$ cat src/rtl/operand_entry_pkg.sv
// Shared encodings for the operand-entry front end: FSM states, ALU operation codes
// and the operand/operation field widths.
package operand_entry_pkg;

   localparam int DATA_W = 3;
   localparam int SEL_W  = 2;

   typedef enum logic [1:0] {
      S_A     = 2'b00,
      S_B     = 2'b01,
      S_OP    = 2'b10,
      S_ISSUE = 2'b11
   } state_t;

   typedef enum logic [SEL_W-1:0] {
      SEL_ADD = 2'b00,
      SEL_SUB = 2'b01,
      SEL_MUL = 2'b10,
      SEL_REM = 2'b11
   } sel_t;

endpackage

$ cat src/rtl/btn_debounce.sv
// Button conditioner: 2-flop synchronizer, stable-count debouncer and a registered
// one-cycle pulse on each accepted 0->1 transition of the debounced level.
module btn_debounce #(
   parameter int DEBOUNCE_CYCLES = 50000
) (
   input  logic clk,
   input  logic rst_n,
   input  logic btn,
   output logic press
);

   localparam int CNT_W = (DEBOUNCE_CYCLES > 2) ? $clog2(DEBOUNCE_CYCLES) : 1;
   localparam logic [CNT_W-1:0] CNT_LAST = CNT_W'(DEBOUNCE_CYCLES - 1);

   logic [1:0]       sync_q;
   logic             level;
   logic             level_q;
   logic [CNT_W-1:0] cnt;

   // The counter only advances while the synchronized input disagrees with the
   // accepted level; the last disagreeing sample flips the level.
   always_ff @(posedge clk or negedge rst_n) begin
      if (!rst_n) begin
         sync_q  <= 2'b00;
         level   <= 1'b0;
         level_q <= 1'b0;
         cnt     <= '0;
         press   <= 1'b0;
      end else begin
         sync_q  <= {sync_q[0], btn};
         level_q <= level;
         press   <= level & ~level_q;
         if (sync_q[1] != level) begin
            if (cnt == CNT_LAST) begin
               level <= sync_q[1];
               cnt   <= '0;
            end else begin
               cnt <= cnt + 1'b1;
            end
         end else begin
            cnt <= '0;
         end
      end
   end

endmodule

$ cat src/rtl/operand_entry.sv
// Operand entry FSM: collects two operands and an operation code from switches on
// debounced Enter presses, then presents them to the ALU under a valid/ready handshake.
module operand_entry
   import operand_entry_pkg::*;
#(
   parameter int DEBOUNCE_CYCLES = 50000
) (
   input  logic              clk,
   input  logic              rst_n,
   input  logic [DATA_W-1:0] dataSw,
   input  logic [SEL_W-1:0]  opSw,
   input  logic              btnEnter,
   input  logic              btnClear,
   input  logic              opReady,
   output logic [DATA_W-1:0] num1,
   output logic [DATA_W-1:0] num2,
   output logic [SEL_W-1:0]  sel,
   output logic              opValid,
   output logic [1:0]        stage
);

   state_t state;
   logic   enter_pulse;
   logic   clear_pulse;

   btn_debounce #(.DEBOUNCE_CYCLES(DEBOUNCE_CYCLES)) u_enter (
      .clk   (clk),
      .rst_n (rst_n),
      .btn   (btnEnter),
      .press (enter_pulse)
   );

   btn_debounce #(.DEBOUNCE_CYCLES(DEBOUNCE_CYCLES)) u_clear (
      .clk   (clk),
      .rst_n (rst_n),
      .btn   (btnClear),
      .press (clear_pulse)
   );

   // Clear takes priority over everything, including a handshake completing in
   // S_ISSUE: both end in S_A, so the handshake still counts as done.
   always_ff @(posedge clk or negedge rst_n) begin
      if (!rst_n) begin
         state   <= S_A;
         num1    <= '0;
         num2    <= '0;
         sel     <= SEL_ADD;
         opValid <= 1'b0;
      end else if (clear_pulse) begin
         state   <= S_A;
         num1    <= '0;
         num2    <= '0;
         sel     <= SEL_ADD;
         opValid <= 1'b0;
      end else begin
         case (state)
            S_A: if (enter_pulse) begin
               num1  <= dataSw;
               state <= S_B;
            end
            S_B: if (enter_pulse) begin
               num2  <= dataSw;
               state <= S_OP;
            end
            S_OP: if (enter_pulse) begin
               sel     <= opSw;
               state   <= S_ISSUE;
               opValid <= 1'b1;
            end
            S_ISSUE: if (opReady) begin
               state   <= S_A;
               opValid <= 1'b0;
            end
            default: begin
               state   <= S_A;
               opValid <= 1'b0;
            end
         endcase
      end
   end

   assign stage = state;

endmodule

$ cat config.mk
export PLATFORM = ihp-sg13g2
export DESIGN_NAME = operand_entry
export DESIGN_NICKNAME = d
export VERILOG_FILES = /design/src/rtl/operand_entry_pkg.sv /design/src/rtl/btn_debounce.sv /design/src/rtl/operand_entry.sv
export SDC_FILE = /design/constraint.sdc
export NUM_CORES = 1
export LEC_CHECK = 0
export ABC_AREA = 1
export BUFFER_PORTS_ARGS = -buffer_cell sg13g2_buf_2
export CELL_PAD_IN_SITES_DETAIL_PLACEMENT = 1
export CELL_PAD_IN_SITES_GLOBAL_PLACEMENT = 2
export CORE_ASPECT_RATIO = 1.5
export CORE_MARGIN = 30
export CORE_UTILIZATION = 40
export CTS_CLUSTER_DIAMETER = 150
export DETAILED_ROUTE_END_ITERATION = 10
export MAX_ROUTING_LAYER = Metal4
export PLACE_DENSITY_LB_ADDON = 0.1
export SLEW_MARGIN = 10
export SYNTH_ARGS = -nofsm -noshare
export SYNTH_HDL_FRONTEND = slang
export SYNTH_HIERARCHICAL = 1
export SYNTH_SLANG_ARGS = --single-unit
$ cat constraint.sdc
create_clock -name clk -period 2.1 [get_ports clk]
set_clock_uncertainty 0.2 [all_clocks]
set_input_delay 0.42 -clock clk [delete_from_list [all_inputs] [get_ports clk]]
set_output_delay 0.42 -clock clk [all_outputs]
set_load 0.1 [all_outputs]
==> results of run 1 <==
[synth_stat cells]
cell type | n | area share
nor3_1 | 26 | 0.055
nand3_1 | 14 | 0.030
a21oi_1 | 2 | 0.0043
xor2_1 | 2 | 0.0068
dfrbpq_1 | 53 | 0.61
nand4_1 | 6 | 0.015
nor2b_1 | 4 | 0.0085
mux2_1 | 2 | 0.0085
inv_1 | 27 | 0.035
nand2_1 | 23 | 0.039
and2_1 | 4 | 0.0085
nand3b_1 | 2 | 0.0060
nor2b_2 | 2 | 0.0060
nor3_2 | 6 | 0.023
inv_4 | 1 | 0.0026
nand2_2 | 9 | 0.023
o21ai_1 | 10 | 0.021
nor2_1 | 37 | 0.063
inv_2 | 3 | 0.0051
nor4_1 | 2 | 0.0051
nand2b_2 | 2 | 0.0068
nor2_2 | 4 | 0.010
a21oi_2 | 2 | 0.0068
[worst max path at each step]
stage	start	end	slack [ns]	depth (start not counted)
after floorplan	u_clear/cnt[0]	u_clear/cnt[15]	0.58	9
after global placement	u_enter/cnt[0]	u_enter/cnt[15]	0.42	9
after detailed placement	u_clear/cnt[0]	u_clear/cnt[15]	0.36	9
after CTS	u_clear/cnt[0]	u_clear/cnt[15]	0.34	9
after global routing	u_clear/cnt[0]	u_clear/cnt[15]	0.15	9
final	u_clear/cnt[0]	u_clear/cnt[15]	0.35	9
[routing by layer]
metal	GRT usage	up-vias	wire length (um)	share of wire
Metal1	-	925	-	-
Metal2	0.1040	723	4305	0.61
Metal3	0.05295	0	2707	0.39
Metal4	0	0	0	0
Metal5	-	-	0	0
[cell type report]
type	instances	share of cell area
sequential	53	0.5562
clock inverter	3	0.003498
multi-input combinational	159	0.3171
inverter	31	0.03848
clock buffer	9	0.02798
timing repair buffer	31	0.05674
[power breakdown]
part,switching (mW),internal [mW]
sequential,0.00431,1.34
clock,0.211,0.162
combinational,0.0277,0.0124
total,0.243,1.52
[registers in the layout, summed over array words and instances, names as in the netlist]
register,flops
u_enter/press,1
sel,2
u_enter/level,1
u_enter/level_q,1
num2,3
num1,3
u_enter/sync_q,2
opValid,1
u_clear/level_q,1
u_clear/press,1
u_clear/sync_q,2
u_clear/level,1
u_clear/cnt,16
u_enter/cnt,16
stage,2
[kinds of logic (layout without fill, tap and decap cells)]
group | after synthesis | in the layout | share of synthesized area
and+or+nand+nor | 141 | 141 | 0.3001
muxes | 2 | 2 | 0.008525
DFF | 53 | 53 | 0.6100
AOI/OAI and AO/OA | 14 | 14 | 0.03240
buffers and inverters | 31 | 74 | 0.04220
xor gates and xnor gates | 2 | 2 | 0.006820
[critical path, cell delays in order (launching register included)]
cell and delay [ns]:
dfrbpq_1 0.21, nand2_2 0.08, nor3_2 0.18, nand4_1 0.22
nor3_2 0.17, nand3_1 0.18, nor3_2 0.18, nand2_2 0.09
nand2b_2 0.04, nor2b_2 0.09
==> flow_metrics.env, run 1 <==
export IMPL_outcome="finished, violations left"
export IMPL_violations="negative hold slack"
export IMPL_post_drt_wl_per_cell_um=24.52
export IMPL_cp_required_ns=2.01
export IMPL_multiInputGateArea_um2=1481
export IMPL_fin_cells=286
export IMPL_antenna_found_initial=0
export IMPL_globalplace_congestion=0.5965
export IMPL_cts_setup_buffers=0
export IMPL_ys_seq_area_frac=0.6100
export IMPL_grt_pass1_vias=1831
export IMPL_clock_fmax_mhz=572.4
export IMPL_grt_total_usage=0.05237
export IMPL_grt_max_degree=9
export IMPL_clk_pin_slew_ns=0.05
export IMPL_detail_route_wirelength_um=7012
export IMPL_yosysUniqueCellTypes=23
export IMPL_rsz0062_at_grt="no"
export IMPL_min_from="u_enter/sync_q[0]"
export IMPL_row_count=33
export IMPL_rrSetupSlack_ns=0.35
export IMPL_cts_root_buf="buf_4"
export IMPL_cts_tree="done"
export IMPL_antenna_cells=0
export IMPL_clock_sinks=53
export IMPL_cts_buffers=9
export IMPL_path_class="reg2reg"
export IMPL_vdd_drop_max_mv=2.091
export IMPL_final_setup_worst_slack_ns=0.3528
export IMPL_cts_resized=0
export IMPL_io_buffer_count=20
export IMPL_preCtsSetupSlack_ns=0.3554
export IMPL_syn_area_um2=4257
export IMPL_regArea_um2=2596
export IMPL_reg2reg_depth=9
export IMPL_grt_pass1_wl_um=11480
export IMPL_cts_path_max_buffers=2
export IMPL_cts_hold_buf=0
export IMPL_finalNetCount=295
export IMPL_endpoint_kind="register"
export IMPL_setup_viol=0
export IMPL_start_util=0.4086
export IMPL_arrival_ns=1.66
export IMPL_area_delta_synth_final_pct=9.676
export IMPL_fillCellCount=706
export IMPL_dp_cells=274
export IMPL_syn_inst=243
export IMPL_htreeDepth=3
export IMPL_fin_util=0.4481
export IMPL_max_cap_violations=0
export IMPL_ios=21
export IMPL_final_common_cell="dfrbpq_1"
export IMPL_p_per_area_nw_per_um2=376.8
export IMPL_fin_tns_setup_ns=0
export IMPL_maxSlewHeadroom=0.9055
export IMPL_worstReg2RegEnd="u_clear/cnt[15]"
export IMPL_drt_iter0_drc=47
export IMPL_post_route_min_period_ns=1.747
export IMPL_dp_hpwl_um=5496
export IMPL_cp_max_fo=7
export IMPL_syn_area_per_cell_um2=17.52
export IMPL_leakage_nw=354.6
export IMPL_synth_seq_cells=53
export IMPL_clk_latency_ns=0.23
export IMPL_tightest_slew_ns=0.2368
export IMPL_vias=1648
export IMPL_drt_pass1_iterations=3
export IMPL_coreArea_um2=10420
export IMPL_well_tap_count=0
export IMPL_yosysWarnings=5
export IMPL_gr_total_overflow=0
export IMPL_die_w_um=144.2
export IMPL_die_area_um2=26870
export IMPL_drv_fanout=0
export IMPL_min_to="u_enter/sync_q[1]"
export IMPL_hp_class="reg2reg"
export IMPL_cp_start_kind="register"
export IMPL_hold_viol_final=1
export IMPL_ant_nets=0
export IMPL_final_cell_mix="53 x dfrbpq_1, 37 x nor2_1, 30 x inv_1"
export IMPL_hold_depth=0
export IMPL_synth_fp_nets=253
export IMPL_fin_area_um2=4668
export IMPL_drc_errors=0
export IMPL_holdWs_ns=-0.0004984
export IMPL_finalPower_mw=1.759
export IMPL_die_y_um=186.3
export IMPL_post_route_period_util=0.8320
export IMPL_dpl_cell_area_um2=4521
export IMPL_via_per_inst=5.762
export IMPL_slew_violations=0
export IMPL_drive_gt1_frac=0.2098
export IMPL_r2r_start="u_clear/cnt[0]"
Note: power is estimated with default switching activity, not from simulation.
==> run 2, diff against run 1 <==
Settings changed: CORE_UTILIZATION 40 to 36.
Clock period 2.1 ns to 1.6 ns, I/O delays scaled along.
==> flow_metrics.env, run 2 (synthesis results as in run 1) <==
export IMPL_outcome="finished, violations left"
export IMPL_violations="negative hold slack"
export IMPL_holdWs_ns=-0.0006340
export IMPL_final_cell_mix="47 x dfrbpq_1, 37 x nor2_1, 31 x buf_1"
export IMPL_vdd_drop_max_mv=2.390
export IMPL_post_drt_wl_per_cell_um=23.04
export IMPL_setup_viol=0
export IMPL_grt_total_usage=0.04947
export IMPL_antenna_cells=0
export IMPL_drv_fanout=0
export IMPL_p_sw_frac=0.1396
export IMPL_ios=21
export IMPL_die_area_um2=28740
export IMPL_die_w_um=148.8
export IMPL_final_setup_worst_slack_ns=0.08543
export IMPL_worst_path_buf_inv=1
export IMPL_pwr_share_seq=0.760
export IMPL_cp_start_kind="register"
export IMPL_cts_buffers=9
export IMPL_clock_sinks=53
export IMPL_post_route_period_util=0.9466
export IMPL_reg_largest_list="u_clear/cnt x16, u_enter/cnt x16"
export IMPL_max_cap_violations=0
export IMPL_ant_nets=0
export IMPL_tightest_slew_ns=0.2379
export IMPL_endpoint_kind="register"
export IMPL_slew_violations=0
export IMPL_drt_iter0_drc=93
export IMPL_leakage_nw=414.4
export IMPL_clock_fmax_mhz=660.3
export IMPL_io_buffer_count=20
export IMPL_clkPwrFrac=0.212
export IMPL_cts_root_buf="buf_4"
export IMPL_row_count=35
export IMPL_path_delay_family="simple AND/OR/NAND/NOR gates"
export IMPL_fin_area_um2=4897
export IMPL_dp_hpwl_um=5427
export IMPL_grt_pass1_vias=1886
export IMPL_switchingPower_uw=324.7
export IMPL_p_int_mw=2.001
export IMPL_dpl_cell_area_um2=4581
export IMPL_detail_route_wirelength_um=7166
export IMPL_p_comb_frac=0.027
export IMPL_drive_gt1_frac=0.2186
export IMPL_cp_max_fo=4
export IMPL_preCtsSetupSlack_ns=0.06358
export IMPL_p_per_area_nw_per_um2=475.0
export IMPL_globalplace_congestion=0.5996
export IMPL_critPathMostFrequentCell="nor3_2"
export IMPL_area_delta_synth_final_pct=15.05
export IMPL_path_cells="nand2_2 > nor3_2 > nand4_1 > nor3_2 > nand3_1 > nor3_2 > buf_1 > o21ai_1 > nor2b_1"
export IMPL_final_common_cell="dfrbpq_1"
export IMPL_die_y_um=193.2
export IMPL_rrSetupSlack_ns=0.09
export IMPL_slowest_stage="dfrbpq_2"
export IMPL_fin_util=0.4191
export IMPL_path_class="reg2reg"
export IMPL_well_tap_count=0
export IMPL_hp_class="reg2reg"
export IMPL_cts_path_max_buffers=2
export IMPL_via_per_inst=5.605
export IMPL_grt_pass1_wl_um=11510
export IMPL_post_route_min_period_ns=1.515
export IMPL_rsz0062_at_grt="yes"
export IMPL_maxSlewHeadroom=0.9051
export IMPL_fin_tns_setup_ns=0
export IMPL_arrival_ns=1.43
export IMPL_cp_required_ns=1.51
export IMPL_grt_max_degree=9
export IMPL_vias=1743
export IMPL_clk_pin_slew_ns=0.05
export IMPL_drt_pass1_iterations=3
export IMPL_antenna_found_initial=0
export IMPL_htreeDepth=3
export IMPL_start_util=0.3643
export IMPL_drc_errors=0
export IMPL_finalNetCount=320
export IMPL_gr_total_overflow=0
export IMPL_clk_latency_ns=0.23
export IMPL_cts_tree="done"
export IMPL_coreArea_um2=11680
export IMPL_slowest_delay_ns=0.20
export IMPL_hold_viol_final=1
[run 2: cell count changes in the layout (fill, tap and decap cells not counted)]
cell / change
buf_1: +22
inv_1: -1
inv_2: +1
dfrbpq_2: +6
dfrbpq_1: -6
buf_8: +1
dlygate4sd3_1: +2
[run 2: worst paths after layout]
path	startpoint	end	cells past startpoint
worst min-delay path	u_clear/sync_q[0]	u_clear/sync_q[1]	0
worst max register to register	u_clear/cnt[0]	u_clear/cnt[14]	9
worst max-delay path	u_clear/cnt[0]	u_clear/cnt[14]	9
min in group asynchronous	rst_n	u_enter/cnt[10]	1
worst min register to register	u_clear/sync_q[0]	u_clear/sync_q[1]	0
max in group asynchronous	rst_n	num2[1]	2
[run 2: worst reg2reg max path, stage by stage, from the launching register on]
cell      delay, ns
dfrbpq_2       0.20
nand2_2        0.06
nor3_2         0.09
nand4_1        0.17
nor3_2         0.14
nand3_1        0.16
nor3_2         0.17
buf_1          0.11
o21ai_1        0.06
nor2b_1        0.05
[run 2: area by class of cell]
cell class | instances | area, um2
Multi-Input combinational cell | 159 | 1481
Clock inverter | 3 | 16.33
Inverter | 31 | 181.4
Timing Repair Buffer | 56 | 480.8
Sequential cell | 53 | 2607
Fill cell | 820 | 6788
Clock buffer | 9 | 130.6
[run 2: stage by stage]
step	hold WS (ns)	total power [mW]	cells
final	-0.0006340	2.326	311
after global routing	0.005370	2.396	311
after CTS	0.001649	2.342	294
after detailed placement	-0.01244	1.846	280
after global placement	-0.01276	1.846	280
after floorplan	-0.01642	1.807	243
[run 2: what timing repair did]
action | CTS | global route
resized for setup | 0 | 7
setup endpoints to repair | 0 | 4
hold buffers | 2 | 0
endpoints found under the hold margin | 2 | 0
setup buffers | 0 | 17
[run 2: power groups by stage]
stage,combinational (mW),clock (mW),sequential [mW]
after floorplan,0.0173,0,1.79
after global placement,0.0568,0,1.79
after detailed placement,0.0562,0,1.79
after CTS,0.0598,0.518,1.76
after global routing,0.0706,0.560,1.77
final,0.0634,0.494,1.77
[run 2: routing by layer]
metal / wire length, um / global-route usage / part of all wire
Metal2: 4277 / 0.09392 / 0.60
Metal3: 2888 / 0.05335 / 0.40
Metal4: 0 / 0 / 0
Metal5: 0 / - / 0
==> run 3, diff against run 2 <==
Settings changed: HOLD_SLACK_MARGIN from default to 0.06.
==> flow_metrics.env, run 3 (synthesis results as in run 1) <==
export IMPL_outcome="completed"
export IMPL_row_count=35
export IMPL_grt_pass1_wl_um=11680
export IMPL_coreArea_um2=11680
export IMPL_well_tap_count=0
export IMPL_finalNetCount=327
export IMPL_die_y_um=193.2
export IMPL_cts_buffers=9
export IMPL_tightest_slew_ns=0.2381
export IMPL_path_cells="nand2_2 > nor3_2 > nand4_1 > nor3_2 > nand3_1 > nor3_2 > buf_1 > o21ai_1 > nor2b_1"
export IMPL_worstReg2RegEnd="u_clear/cnt[14]"
export IMPL_globalplace_congestion=0.5996
export IMPL_clock_fmax_mhz=660.3
export IMPL_post_route_min_period_ns=1.515
export IMPL_vias=1772
export IMPL_grt_max_degree=9
export IMPL_fin_util=0.4289
export IMPL_grt_pass1_vias=1917
export IMPL_post_route_period_util=0.9466
export IMPL_reg_largest_list="u_clear/cnt x16, u_enter/cnt x16"
export IMPL_cp_max_fo=4
export IMPL_leakage_nw=408.1
export IMPL_min_to="u_clear/level_q"
export IMPL_antenna_cells=0
export IMPL_drive_gt1_frac=0.2138
export IMPL_hold_depth=0
export IMPL_holdWs_ns=0.05164
export IMPL_reg2reg_depth=9
export IMPL_vdd_drop_max_mv=4.218
export IMPL_regArea_um2=2607
export IMPL_critPathMostFrequentCell="nor3_2"
export IMPL_fillCellCount=819
export IMPL_htreeDepth=3
export IMPL_clock_sinks=53
export IMPL_cp_start_kind="register"
export IMPL_slowest_stage="dfrbpq_2"
export IMPL_gr_total_overflow=0
export IMPL_fin_tns_setup_ns=0
export IMPL_hp_class="reg2reg"
export IMPL_max_cap_violations=0
export IMPL_r2r_start="u_clear/cnt[0]"
export IMPL_cp_required_ns=1.51
export IMPL_min_from="u_clear/level"
export IMPL_cts_tree="done"
export IMPL_rrSetupSlack_ns=0.09
export IMPL_slowest_delay_ns=0.20
export IMPL_dp_hpwl_um=5427
export IMPL_cts_root_buf="buf_4"
export IMPL_worst_path_buf_inv=1
export IMPL_drc_errors=0
export IMPL_antenna_found_initial=0
export IMPL_grt_total_usage=0.05019
export IMPL_hold_viol_final=0
export IMPL_path_class="reg2reg"
export IMPL_setup_viol=0
export IMPL_p_per_area_nw_per_um2=465.1
export IMPL_drt_iter0_drc=106
export IMPL_detail_route_wirelength_um=7289
export IMPL_cts_path_max_buffers=2
export IMPL_final_common_cell="dfrbpq_1"
export IMPL_ant_nets=0
export IMPL_rsz0062_at_grt="yes"
export IMPL_arrival_ns=1.43
export IMPL_die_area_um2=28740
export IMPL_post_drt_wl_per_cell_um=22.92
export IMPL_multiInputGateArea_um2=1481
export IMPL_endpoint_kind="register"
export IMPL_maxSlewHeadroom=0.9050
export IMPL_drt_pass1_iterations=4
export IMPL_drv_fanout=0
export IMPL_slew_violations=0
export IMPL_die_w_um=148.8
export IMPL_io_buffer_count=20
export IMPL_path_delay_family="simple AND/OR/NAND/NOR gates"
export IMPL_final_cell_mix="47 x dfrbpq_1, 37 x nor2_1, 31 x buf_1"
export IMPL_via_per_inst=5.572
export IMPL_area_delta_synth_final_pct=17.73
export IMPL_start_util=0.3643
export IMPL_clk_pin_slew_ns=0.05
export IMPL_clk_latency_ns=0.23
export IMPL_finalPower_mw=2.331
export IMPL_ios=21
==> run 3: routing by layer <==
| layer | wire (um) | global-route usage | vias up | share of wire |
|---|---|---|---|---|
| Metal1 | - | - | 990 | - |
| Metal2 | 4315 | 0.09535 | 777 | 0.59 |
| Metal3 | 2919 | 0.05409 | 5 | 0.40 |
| Metal4 | 54 | 0 | 0 | 0.0074 |
| Metal5 | 0 | - | - | 0 |
==> run 3: layout make-up <==
cell class | count | share of cell area
flip-flops and latches | 53 | 0.5203
multi-input cells | 159 | 0.2954
repair buffers | 63 | 0.1188
inverters | 31 | 0.03621
clock buffers | 9 | 0.02607
clock inverters | 3 | 0.003259
==> run 3: through the flow <==
step,cell area (um2),setup WS [ns],cells
finish,5011,0.08547,318
global route,5011,-0.04501,318
CTS,4875,0.04181,301
detailed placement,4581,0.06358,280
global placement,4581,0.07375,280
floorplan,4257,0.08149,243
==> run 3: power by group <==
group          total [mW]  internal, mW  switching [mW]
clock               0.493         0.213           0.279
combinational      0.0693        0.0297          0.0396
sequential           1.77          1.76         0.00544
total                2.33          2.01           0.324
==> run 3: repair_timing <==
item                                    4_1_cts  5_1_grt
endpoints found under the hold margin         9        0
gates resized for setup                       0        7
setup buffers                                 0       17
endpoints found under the setup margin        0        4
hold buffers                                  9        0
==> run 3: worst max path at each step <==
stage                               from         endpoint  cells after the start
after floorplan           u_clear/cnt[0]  u_clear/cnt[15]                      9
after global placement    u_enter/cnt[0]  u_enter/cnt[15]                      9
after detailed placement  u_enter/cnt[0]  u_enter/cnt[15]                      9
after CTS                 u_enter/cnt[0]  u_enter/cnt[15]                      9
after global routing      u_clear/cnt[0]  u_clear/cnt[14]                      9
final                     u_clear/cnt[0]  u_clear/cnt[14]                      9
